$ cat config.mk
export PLATFORM = asap7
export DESIGN_NAME = uabc_accum_alu
export DESIGN_NICKNAME = d
export VERILOG_FILES = /design/src/rtl/uabc_accum_alu.sv
export SDC_FILE = /design/constraint.sdc
export NUM_CORES = 1
export LEC_CHECK = 0
export BUFFER_PORTS_ARGS = -buffer_cell BUFx2_ASAP7_75t_R
export CORE_MARGIN = 1
export CORE_UTILIZATION = 50
export CORNER = TC
export CTS_CLUSTER_SIZE = 24
export DETAILED_ROUTE_END_ITERATION = 12
export GPL_ROUTABILITY_DRIVEN = 0
export GPL_TIMING_DRIVEN = 0
export PLACE_DENSITY = 0.72
export SLEW_MARGIN = 20
export SYNTH_ARGS = -nofsm -noshare
export SYNTH_HDL_FRONTEND = slang
export SYNTH_SLANG_ARGS = --single-unit
$ cat constraint.sdc
# times in ps, capacitances in fF
create_clock -name clk -period 840 [get_ports clk]
set_input_delay 210 -clock clk [delete_from_list [all_inputs] [get_ports clk]]
set_output_delay 210 -clock clk [all_outputs]
set_load 0.5 [all_outputs]
$ cat src/rtl/uabc_accum_alu.sv
// Purpose : registered add/sub/accumulate ALU with optional saturation and a sticky overflow flag.
// Latency : 1 cycle from accept to out_valid; 1 op/cycle while out_ready is high.
// Backpr. : one-deep output register; in_ready = !out_valid || out_ready, result held while stalled.
//
// Ports:
//   clk, rst            clock and synchronous active-high reset
//   in_valid/in_ready   operand handshake carrying a, b, mode, clear
//   a, b                unsigned operands (WIDTH bits)
//   mode                00 ADD, 01 SUB, 10 ACC, 11 DACC
//   clear               zeroes acc, ovf and op_count ahead of the accepted op
//   out_valid/out_ready result handshake
//   result              registered result (ACC_WIDTH bits)
//   ovf                 sticky overflow/underflow flag
//   op_count            accepted-operation counter, wraps
module uabc_accum_alu #(
  parameter int WIDTH     = 8,
  parameter int ACC_WIDTH = 10,
  parameter int SATURATE  = 1,
  parameter int CNT_WIDTH = 16
) (
  input  logic                 clk,
  input  logic                 rst,
  input  logic                 in_valid,
  output logic                 in_ready,
  input  logic [WIDTH-1:0]     a,
  input  logic [WIDTH-1:0]     b,
  input  logic [1:0]           mode,
  input  logic                 clear,
  output logic                 out_valid,
  input  logic                 out_ready,
  output logic [ACC_WIDTH-1:0] result,
  output logic                 ovf,
  output logic [CNT_WIDTH-1:0] op_count
);

  // One guard bit above the accumulator width. With ACC_WIDTH >= WIDTH+1 the
  // largest ACC sum (acc + a + b) and the most negative difference both fit,
  // so the guard bit alone tells whether the result left [0, 2^ACC_WIDTH-1].
  localparam int EXT_W = ACC_WIDTH + 1;

  typedef enum logic [1:0] {
    MODE_ADD  = 2'b00,
    MODE_SUB  = 2'b01,
    MODE_ACC  = 2'b10,
    MODE_DACC = 2'b11
  } mode_e;

  generate
    if (ACC_WIDTH < WIDTH + 1) begin : g_width_check
      $error("uabc_accum_alu: ACC_WIDTH must be at least WIDTH+1");
    end
  endgenerate

  logic [ACC_WIDTH-1:0] acc;
  logic [ACC_WIDTH-1:0] acc_eff;
  logic [EXT_W-1:0]     a_x;
  logic [EXT_W-1:0]     b_x;
  logic [EXT_W-1:0]     acc_x;
  logic [EXT_W-1:0]     raw;
  logic                 range_err;
  logic [ACC_WIDTH-1:0] sat_val;
  logic [ACC_WIDTH-1:0] op_res;
  logic [ACC_WIDTH-1:0] acc_next;
  logic                 ovf_base;
  logic [CNT_WIDTH-1:0] cnt_base;
  logic                 accept;
  logic                 fire;

  assign in_ready = !out_valid || out_ready;
  assign accept   = in_valid && in_ready;
  assign fire     = out_valid && out_ready;

  // clear takes effect before the op that carries it
  assign acc_eff  = clear ? '0 : acc;
  assign ovf_base = clear ? 1'b0 : ovf;
  assign cnt_base = clear ? '0 : op_count;

  assign a_x   = EXT_W'(a);
  assign b_x   = EXT_W'(b);
  assign acc_x = EXT_W'(acc_eff);

  always_comb begin
    raw = '0;
    case (mode_e'(mode))
      MODE_ADD:  raw = a_x + b_x;
      MODE_SUB:  raw = a_x - b_x;
      MODE_ACC:  raw = acc_x + a_x + b_x;
      MODE_DACC: raw = acc_x - a_x;
      default:   raw = '0;
    endcase
  end

  // Guard bit set means carry-out for the adding modes, borrow for the
  // subtracting ones (mode[0] = 1). ADD can never set it.
  assign range_err = raw[EXT_W-1];
  assign sat_val   = mode[0] ? '0 : '1;
  assign op_res    = (range_err && (SATURATE != 0)) ? sat_val : raw[ACC_WIDTH-1:0];

  // Only ACC/DACC write the accumulator; a clear on ADD/SUB still zeroes it.
  assign acc_next  = mode[1] ? op_res : acc_eff;

  always_ff @(posedge clk) begin
    if (rst) begin
      out_valid <= 1'b0;
      result    <= '0;
      acc       <= '0;
      ovf       <= 1'b0;
      op_count  <= '0;
    end else begin
      if (accept) begin
        out_valid <= 1'b1;
        result    <= op_res;
        acc       <= acc_next;
        ovf       <= ovf_base | range_err;
        op_count  <= cnt_base + CNT_WIDTH'(1);
      end else if (fire) begin
        out_valid <= 1'b0;
      end
    end
  end

endmodule

==> results of run 1 <==
## cell usage in the layout (no fill, tap or decap)
cell	instances
OR5x1	4
OR4x1	9
OAI21x1	7
XNOR2x2	30
BUFx2	76
INVx1	69
OR2x2	22
AOI21x1	12
AO211x2	2
AND2x2	26
NAND2x1	9
AO221x1	5
AO22x1	3
AOI221x1	1
BUFx3	2
NAND3x1	1
OA211x2	9
AND2x4	1
XNOR2x1	1
AO31x2	4
MAJx2	16
OAI22x1	7
NOR2x1	30
OA21x2	36
DFFHQNx1	38
OR3x1	28
AO222x2	4
INVx3	1
INVx2	1
OA31x2	4
BUFx6f	1
FAx1	17
XOR2x2	9
AOI211x1	2
AND3x1	8
AND4x1	4
AO32x1	1
AO21x1	28
## cell usage after synthesis (all sizes together), types with 12 or more instances
library cell	instances	share of area
DFFHQN	38	0.20
OA21	36	0.066
AND2	27	0.043
AOI21	12	0.025
BUF	21	0.029
MAJ	16	0.038
FA	17	0.062
OR2	22	0.034
XNOR2	31	0.089
NOR2	30	0.047
OR3	28	0.044
INV	70	0.055
AO21	28	0.044
## state kept, by name, summed over array words and instances, names as in the netlist
name	count
acc	10
out_valid	1
ovf	1
result	10
op_count	16
## per-layer routing
metal / routed length, um / vias up / track usage
M1: - / 1671 / -
M2: 451 / 2332 / 0.207
M3: 585 / 199 / 0.187
M4: 85 / 33 / 0.0138
M5: 33 / 0 / 0.0260
M6: 0 / 0 / 0
M7: 0 / - / 0
## area by class of cell
type                            count  share of cell area
Inverter                           70              0.0493
Clock buffer                        7             0.00819
Sequential cell                    38               0.178
Multi-Input combinational cell    340               0.642
Buffer                             21              0.0257
Tap cell                           76              0.0355
Clock inverter                      1             0.00117
Timing Repair Buffer               51              0.0601
## worst paths after layout
| path | slack (ps) | endpoint | cells past startpoint |
|---|---|---|---|
| worst max-delay path | 51 | acc[6] | 18 |
| worst min-delay path | 51 | acc[9] | 1 |
| worst max register to register | 260 | acc[7] | 13 |
| worst min register to register | 51 | acc[9] | 1 |
## stage by stage
stage	worst slack, ps	hold WS (ps)	total power [mW]
2_1_floorplan	56.3	49.7	0.118
3_3_place_gp	-45.3	51.5	0.129
3_5_place_dp	-43.8	52.4	0.130
4_1_cts	15.9	51.7	0.155
5_1_grt	30.6	52.2	0.161
6_report	50.7	50.9	0.155
## power breakdown
part	total [mW]	switching [mW]	internal, mW
sequential	0.0578	0.00166	0.0561
clock	0.0269	0.0180	0.00886
combinational	0.0704	0.0345	0.0359
total	0.155	0.0542	0.101
## logic make-up (layout without fill, tap and decap cells)
| kind of cell | after synthesis | count (layout) | share of synthesized area |
|---|---|---|---|
| buf+inv | 91 | 150 | 0.0839 |
| xor+xnor | 40 | 40 | 0.115 |
| compound gates | 125 | 125 | 0.272 |
| simple gates | 142 | 142 | 0.230 |
| fa+ha+maj | 33 | 33 | 0.0998 |
| flops | 38 | 38 | 0.199 |
## critical path: cells and delay by family
kind | cells | cell delay, ps
buffers and inverters | 7 | 199
and+or+nand+nor | 3 | 130
adders and majority gates | 4 | 167
AOI/OAI and AO/OA | 4 | 118
## what timing repair did
item	CTS	global route
hold endpoints to repair	0	0
setup endpoints to repair	0	15
setup buffers	0	2
==> flow_summary_export.csv, run 1 <==
group,metric,value,unit
global_routing,grt_max_degree,12,
sta,fin_tns_setup,0,ps
critical_path,worstPathMaxFanout,10,
layout,regArea,11.1,sq um
drt,first_iter_violations,118,
place,hpwl,936,um
synthesis,yosysSeqAreaShare,0.199,
sta,drv_slew,0,
layout,area_delta_synth_final,11.7,%
place,postPlaceCellArea,61.6,sq um
drt,drt-total-wl,1160,um
floorplan,core,108,sq um
global_routing,grt_pass1_wl,1900,um
synthesis,syn-cell-area,55.8,sq um
critical_path,critical_path.slowest_cell,"FAx1",
cts,cts.sinks,38,
critical_path,worstPathCellList,"BUFx2, BUFx6f, BUFx2, BUFx2, OR2x2, INVx1, FAx1, INVx1, FAx1, MAJx2, MAJx2, OAI21x1, OA211x2, BUFx2, OR4x1, NOR2x1, OA21x2, OA211x2",
synthesis,synthArstFlopShare,0,
layout,multi_input_area,40.0,sq um
cts,ctsHoldBuffers,0,
cts,clk_latency,55,ps
drt,num_vias,4235,
synthesis,synth_cell_types,36,
layout,fin_util,0.577,
drt,antenna_left,0,
cts,clkTransAtPathRegs,34,ps
global_routing,grt_overflow_total,0,
critical_path,path_common_cell,"BUFx2",
critical_path,cp_data_required_time,881,ps
layout,drive_gt1_frac,0.462,
synthesis,ys.flop_type,"DFFHQNx1",
sta,worst_pin_slew,131,ps
synthesis,avgSynthCellArea,0.119,sq um
critical_path,end_kind,"flop",
cts,cts_buffers,5,
layout,stdcell_count,604,
critical_path,timing.rr.start,"acc[6]",
sta,setup_violations,0,
synthesis,syn_inst,469,
critical_path,criticalPathCategory,"in2reg",
sta,fin_skew,5.06,ps
floorplan,io_pins,52,
min_path,holdCritPathClass,"reg2reg",
min_path,min_from,"acc[9]",
layout,diodes,0,
cts,clock_path_buffers,2,
floorplan,rows,38,
synthesis,yosysWarnings,1,
place,io_buffers,49,
layout,fill_cells,629,
sta,max_slew_margin,0.592,
critical_path,critPathLaunchType,"primary input",
floorplan,dieArea,158,sq um
sta,fmax,1270,MHz
cts,clockRootBuffer,"BUFx2",
drt,wl_per_cell,1.92,um
cts,htreeDepth,2,
synthesis,syn_nets,509,
critical_path,worstPathArrival,831,ps
floorplan,die_h,12.6,um
pwr,max-vdd-ir-drop,1.18,mV
place,dpl.cell_count,594,
layout,finalNetCount,567,
critical_path,cp_slowest_stage_delay,70,ps
sta,grt_setup_unrepaired,"false",
global_routing,grtUsageTotal,0.0896,
drt,first_pass_iters,3,
cts,cts_tree,"done",
pwr,p_leak,52.7,nW
floorplan,die_w,12.6,um
critical_path,crit_start,"clear",
layout,finalInstanceArea,62.3,sq um
cts,postCtsResizedCells,0,
floorplan,initial_utilization,0.516,
drt,drc_errors,0,
sta,hold_viol,0,
sta,finalCritPeriodShare,0.940,
synthesis,ys_ff_latch,38,
sta,finalCriticalPeriod,789,ps
outcome,status,"completed",
pwr,power.density,2490,nW/um^2
global_routing,grt_pass1_vias,4087,
drt,routed_via_density,7.01,
run,drv_cap,0,
Power figures use the tool's default switching activity.
==> run 2: changes to the inputs <==
--- a/config.mk
+++ b/config.mk
@@ -13,6 +13,7 @@
 export DETAILED_ROUTE_END_ITERATION = 12
 export GPL_ROUTABILITY_DRIVEN = 0
 export GPL_TIMING_DRIVEN = 0
+export MAX_ROUTING_LAYER = M5
 export PLACE_DENSITY = 0.72
 export SLEW_MARGIN = 20
 export SYNTH_ARGS = -nofsm -noshare
==> run 2 against run 1 <==
Effect of this change:
- combinational power is essentially flat
- first-iteration DRC count shrank 14%
- highest routed layer unchanged
- register-to-register slack hardly changed
- routed wire length fell by 0.61%
==> flow_summary_export.csv, run 2 (synthesis results as in run 1) <==
group,metric,value,unit
outcome,status,"completed",
floorplan,die_h,12.6,um
cts,clockRootBuffer,"BUFx2",
layout,mostFrequentLayoutCell,"BUFx2",
layout,stdcell_count,604,
sta,whs,51.0,ps
cts,ctsHoldBuffers,0,
sta,worst_pin_slew,131,ps
sta,hold_viol,0,
sta,max_slew_margin,0.591,
cts,clock_path_buffers,2,
pwr,max-vdd-ir-drop,1.18,mV
global_routing,grt_pass1_vias,4074,
critical_path,r2r_setup_slack,259,ps
drt,antenna_left,0,
drt,first_pass_iters,4,
cts,cts_tree,"done",
floorplan,initial_utilization,0.516,
sta,finalCritPeriodShare,0.945,
cts,cts.sinks,38,
place,pre_cts_ws,-43.9,ps
critical_path,regToRegEndpoint,"acc[7]",
critical_path,cp_data_required_time,881,ps
cts,cts_setup_buffers,0,
pwr,power.density,2480,nW/um^2
critical_path,worstPathMaxFanout,10,
drt,routed_via_density,7.01,
layout,fill_cells,629,
global_routing,grt_overflow_total,0,
floorplan,core,108,sq um
global_routing,grtUsageTotal,0.116,
layout,diodes,0,
drt,drt-total-wl,1150,um
critical_path,end_kind,"flop",
sta,fin_skew,5.56,ps
floorplan,io_pins,52,
critical_path,crit_start,"clear",
layout,top_regs,"op_count: 16 flops, acc: 10 flops, result: 10 flops",
sta,finalCriticalPeriod,794,ps
layout,finalNetCount,567,
place,dpl.cell_count,594,
drt,num_vias,4235,
critical_path,timing.rr.start,"acc[6]",
critical_path,critPathLaunchType,"primary input",
drt,first_iter_violations,102,
floorplan,rows,38,
drt,wl_per_cell,1.90,um
min_path,holdCritPathClass,"reg2reg",
sta,setup_violations,0,
layout,fin_util,0.577,
place,hpwl,936,um
pwr,p_leak,52.7,nW
run,drv_cap,0,
place,postPlaceCellArea,61.6,sq um
floorplan,die_w,12.6,um
layout,most-common-layout-cells,"BUFx2 (76), INVx1 (69), DFFHQNx1 (38)",
critical_path,worstSetupEndpoint,"acc[6]",
critical_path,criticalPathCategory,"in2reg",
global_routing,grt_max_degree,12,
layout,largest_reg_flops,16,
drt,drc_errors,0,
layout,finalInstanceArea,62.3,sq um
cts,postCtsResizedCells,0,
cts,clk_latency,55,ps
layout,drive_gt1_frac,0.462,
cts,htreeDepth,2,
sta,drv_slew,0,
sta,setup_ws,46.4,ps
layout,area_delta_synth_final,11.7,%
place,io_buffers,49,
cts,cts_buffers,5,
global_routing,grt_pass1_wl,1910,um
sta,fmax,1260,MHz
floorplan,dieArea,158,sq um
cts,clkTransAtPathRegs,33,ps
sta,grt_setup_unrepaired,"false",
critical_path,r2r_cells,13,
critical_path,worstPathArrival,834,ps
layout,regMostFlops,"op_count",
[run 2: cell counts in the layout (fill, tap and decap cells not counted)]
Identical to the previous run, type by type.
[run 2: how the worst min path moves through the flow]
stage          startpoint  cells after the start  endpoint
2_1_floorplan      acc[9]                      1    acc[9]
3_3_place_gp       acc[9]                      1    acc[9]
3_5_place_dp       acc[9]                      1    acc[9]
4_1_cts            acc[9]                      1    acc[9]
5_1_grt            acc[9]                      1    acc[9]
6_report           acc[9]                      1    acc[9]
[run 2: worst max-delay path, cell delays in order]
cell	delay [ps]
BUFx2	25
BUFx6f	27
BUFx2	35
BUFx2	41
OR2x2	36
INVx1	16
FAx1	70
INVx1	23
FAx1	35
MAJx2	34
MAJx2	28
OAI21x1	19
OA211x2	36
BUFx2	34
OR4x1	49
NOR2x1	46
OA21x2	37
OA211x2	27
[run 2: per-stage QoR]
| step | TNS (ps) | total power, mW |
|---|---|---|
| floorplan | 0 | 0.118 |
| global placement | -604 | 0.129 |
| detailed placement | -577 | 0.130 |
| CTS | 0 | 0.155 |
| global route | 0 | 0.161 |
| finish | 0 | 0.155 |
[run 2: power breakdown]
| part | leakage [nW] | internal [mW] | switching, mW |
|---|---|---|---|
| Combinational | 43.8 | 0.0359 | 0.0344 |
| Sequential | 8.42 | 0.0562 | 0.00166 |
| Clock | 0.554 | 0.00886 | 0.0177 |
| Total | 52.7 | 0.101 | 0.0538 |
[run 2: metal layers]
layer | wire, um | up-vias | part of all wire | track usage
M7 | 0 | - | 0 | -
M6 | 0 | 0 | 0 | -
M5 | 30 | 0 | 0.026 | 0.0242
M4 | 77 | 33 | 0.067 | 0.0113
M3 | 582 | 209 | 0.51 | 0.188
M2 | 459 | 2323 | 0.40 | 0.209
M1 | - | 1670 | - | -
[run 2: cell type report]
type,count,area (sq um),share of cell area
buffer,21,1.60,0.0257
clock buffer,7,0.510,0.00819
clock inverter,1,0.0729,0.00117
inverter,70,3.08,0.0493
multi-input combinational,340,40.0,0.642
sequential,38,11.1,0.178
tap,76,2.22,0.0355
timing repair buffer,51,3.75,0.0601
==> run 3: changes to the inputs <==
--- a/config.mk
+++ b/config.mk
@@ -13,8 +13,8 @@
 export DETAILED_ROUTE_END_ITERATION = 12
 export GPL_ROUTABILITY_DRIVEN = 0
 export GPL_TIMING_DRIVEN = 0
-export MAX_ROUTING_LAYER = M5
 export PLACE_DENSITY = 0.72
+export SETUP_SLACK_MARGIN = 50.0
 export SLEW_MARGIN = 20
 export SYNTH_ARGS = -nofsm -noshare
 export SYNTH_HDL_FRONTEND = slang
==> run 3 against run 2 <==
Effect of this change:
- count of clock-buffer cells in the layout is the same
- combinational power is essentially flat
- non-clock buffer count grew 1
- die area is the same
- sequential share of layout area is essentially flat
- clock power is essentially flat
- design area grew 0.23%
- total power grew 0.20%
- clock skew shrank 0.21 ps
- critical endpoint is now result[8]
- largest cell class unchanged
- highest routed layer unchanged
==> flow_summary_export.csv, run 3 (synthesis results as in run 1) <==
group,metric,value,unit
outcome,status,"completed",
pwr,p_sw,0.0541,mW
floorplan,dieArea,158,sq um
drt,first_iter_violations,109,
layout,fin_util,0.578,
global_routing,grt_overflow_total,0,
layout,diodes,0,
layout,regMostFlops,"op_count",
sta,finalCritPeriodShare,0.923,
cts,cts.sinks,38,
cts,clock_path_buffers,2,
layout,stdcell_count,605,
sta,setup_violations,0,
pwr,max-vdd-ir-drop,1.17,mV
cts,cts_tree,"done",
critical_path,end_kind,"flop",
place,io_buffers,49,
cts,ctsHoldBuffers,0,
layout,mostFrequentLayoutCell,"BUFx2",
drt,antenna_left,0,
place,pre_cts_ws,-43.8,ps
pwr,p_int,0.101,mW
global_routing,grtUsageTotal,0.0899,
min_path,holdCritPathClass,"reg2reg",
critical_path,cp_data_required_time,878,ps
pwr,total_power,0.155,mW
floorplan,core,108,sq um
sta,finalCriticalPeriod,775,ps
layout,largest_reg_flops,16,
place,dpl.cell_count,594,
pwr,pwr-share-clk,0.173,
critical_path,worstPathArrival,813,ps
layout,finalNetCount,568,
global_routing,grt_pass1_vias,4094,
cts,clockRootBuffer,"BUFx2",
floorplan,die_w,12.6,um
floorplan,die_h,12.6,um
critical_path,criticalPathCategory,"in2reg",
pwr,p_leak,52.9,nW
critical_path,r2r_setup_slack,274,ps
pwr,power.density,2480,nW/um^2
drt,num_vias,4258,
sta,worst_pin_slew,131,ps
floorplan,rows,38,
critical_path,critPathLaunchType,"primary input",
run,drv_cap,0,
cts,clkTransAtPathRegs,33,ps
floorplan,io_pins,52,
cts,clk_latency,55,ps
sta,fmax,1290,MHz
sta,max_slew_margin,0.591,
sta,setup_ws,64.6,ps
layout,drive_gt1_frac,0.465,
drt,wl_per_cell,1.92,um
drt,drc_errors,0,
drt,drt-total-wl,1160,um
drt,routed_via_density,7.04,
layout,area_delta_synth_final,12.0,%
layout,most-common-layout-cells,"BUFx2 (76), INVx1 (69), DFFHQNx1 (38)",
layout,top_regs,"op_count: 16 flops, acc: 10 flops, result: 10 flops",
sta,drv_slew,0,
place,hpwl,936,um
floorplan,initial_utilization,0.516,
pwr,seqPwrFrac,0.373,
sta,grt_setup_unrepaired,"false",
global_routing,grt_max_degree,12,
sta,hold_viol,0,
cts,cts_buffers,5,
cts,htreeDepth,2,
critical_path,worstPathMaxFanout,10,
pwr,switching_share,0.349,
drt,first_pass_iters,3,
sta,fin_skew,5.35,ps
global_routing,grt_pass1_wl,1900,um
pwr,pwr-share-comb,0.455,
[run 3: cell count changes in the layout (fill, tap and decap cells not counted), sizes merged]
cell,before,now
BUF,79,80
[run 3: critical path, stage by stage]
cell and delay [ps]:
BUFx2 25, BUFx6f 27, BUFx2 35, BUFx2 41, OR2x2 35, INVx1 16, FAx1 65, NOR2x1 29
FAx1 34, MAJx2 34, MAJx2 28, OAI21x1 19, OA211x2 36, BUFx2 34, OR4x1 53, OR2x2 34
OR4x1 41, AOI21x1 13
[run 3: power groups by stage]
stage,logic (mW),clock network (mW),registers [mW]
final,0.0705,0.0268,0.0578
after global routing,0.0740,0.0288,0.0579
after CTS,0.0702,0.0272,0.0578
after detailed placement,0.0698,0,0.0602
after global placement,0.0691,0,0.0602
after floorplan,0.0579,0,0.0599
[run 3: metal layers]
metal | vias to the layer above | track usage | routed length [um] | part of all wire
M1 | 1672 | - | - | -
M2 | 2336 | 0.207 | 451 | 0.39
M3 | 217 | 0.188 | 588 | 0.51
M4 | 33 | 0.0138 | 86 | 0.074
M5 | 0 | 0.0260 | 33 | 0.028
M6 | 0 | 0 | 0 | 0
M7 | - | 0 | 0 | 0
[run 3: per-stage QoR]
stage,TNS (ps),area (sq um),hold slack [ps]
floorplan,0,55.8,49.7
global placement,-600,61.6,51.5
detailed placement,-574,61.6,52.4
CTS,0,62.3,51.7
global route,0,62.5,52.2
finish,0,62.5,50.9
[run 3: layout make-up]
| cell class | count | area [sq um] |
|---|---|---|
| sequential | 38 | 11.1 |
| clock buffer | 7 | 0.510 |
| clock inverter | 1 | 0.0729 |
| multi-input combinational | 340 | 40.1 |
| tap | 76 | 2.22 |
| timing repair buffer | 52 | 3.83 |
| inverter | 70 | 3.08 |
| fill | 627 | 45.5 |
| buffer | 21 | 1.60 |
[run 3: what timing repair did]
item                       CTS  global route
pin swaps                    1             1
resized for setup            0             1
setup endpoints to repair   17            15
setup buffers                1             2
[run 3: path summary, 6_finish.rpt]
check | startpoint | to | cells past startpoint
hold reg to reg | acc[9] | acc[9] | 1
hold / removal | acc[9] | acc[9] | 1
setup reg to reg | acc[6] | acc[7] | 13
setup / recovery | clear | result[8] | 18
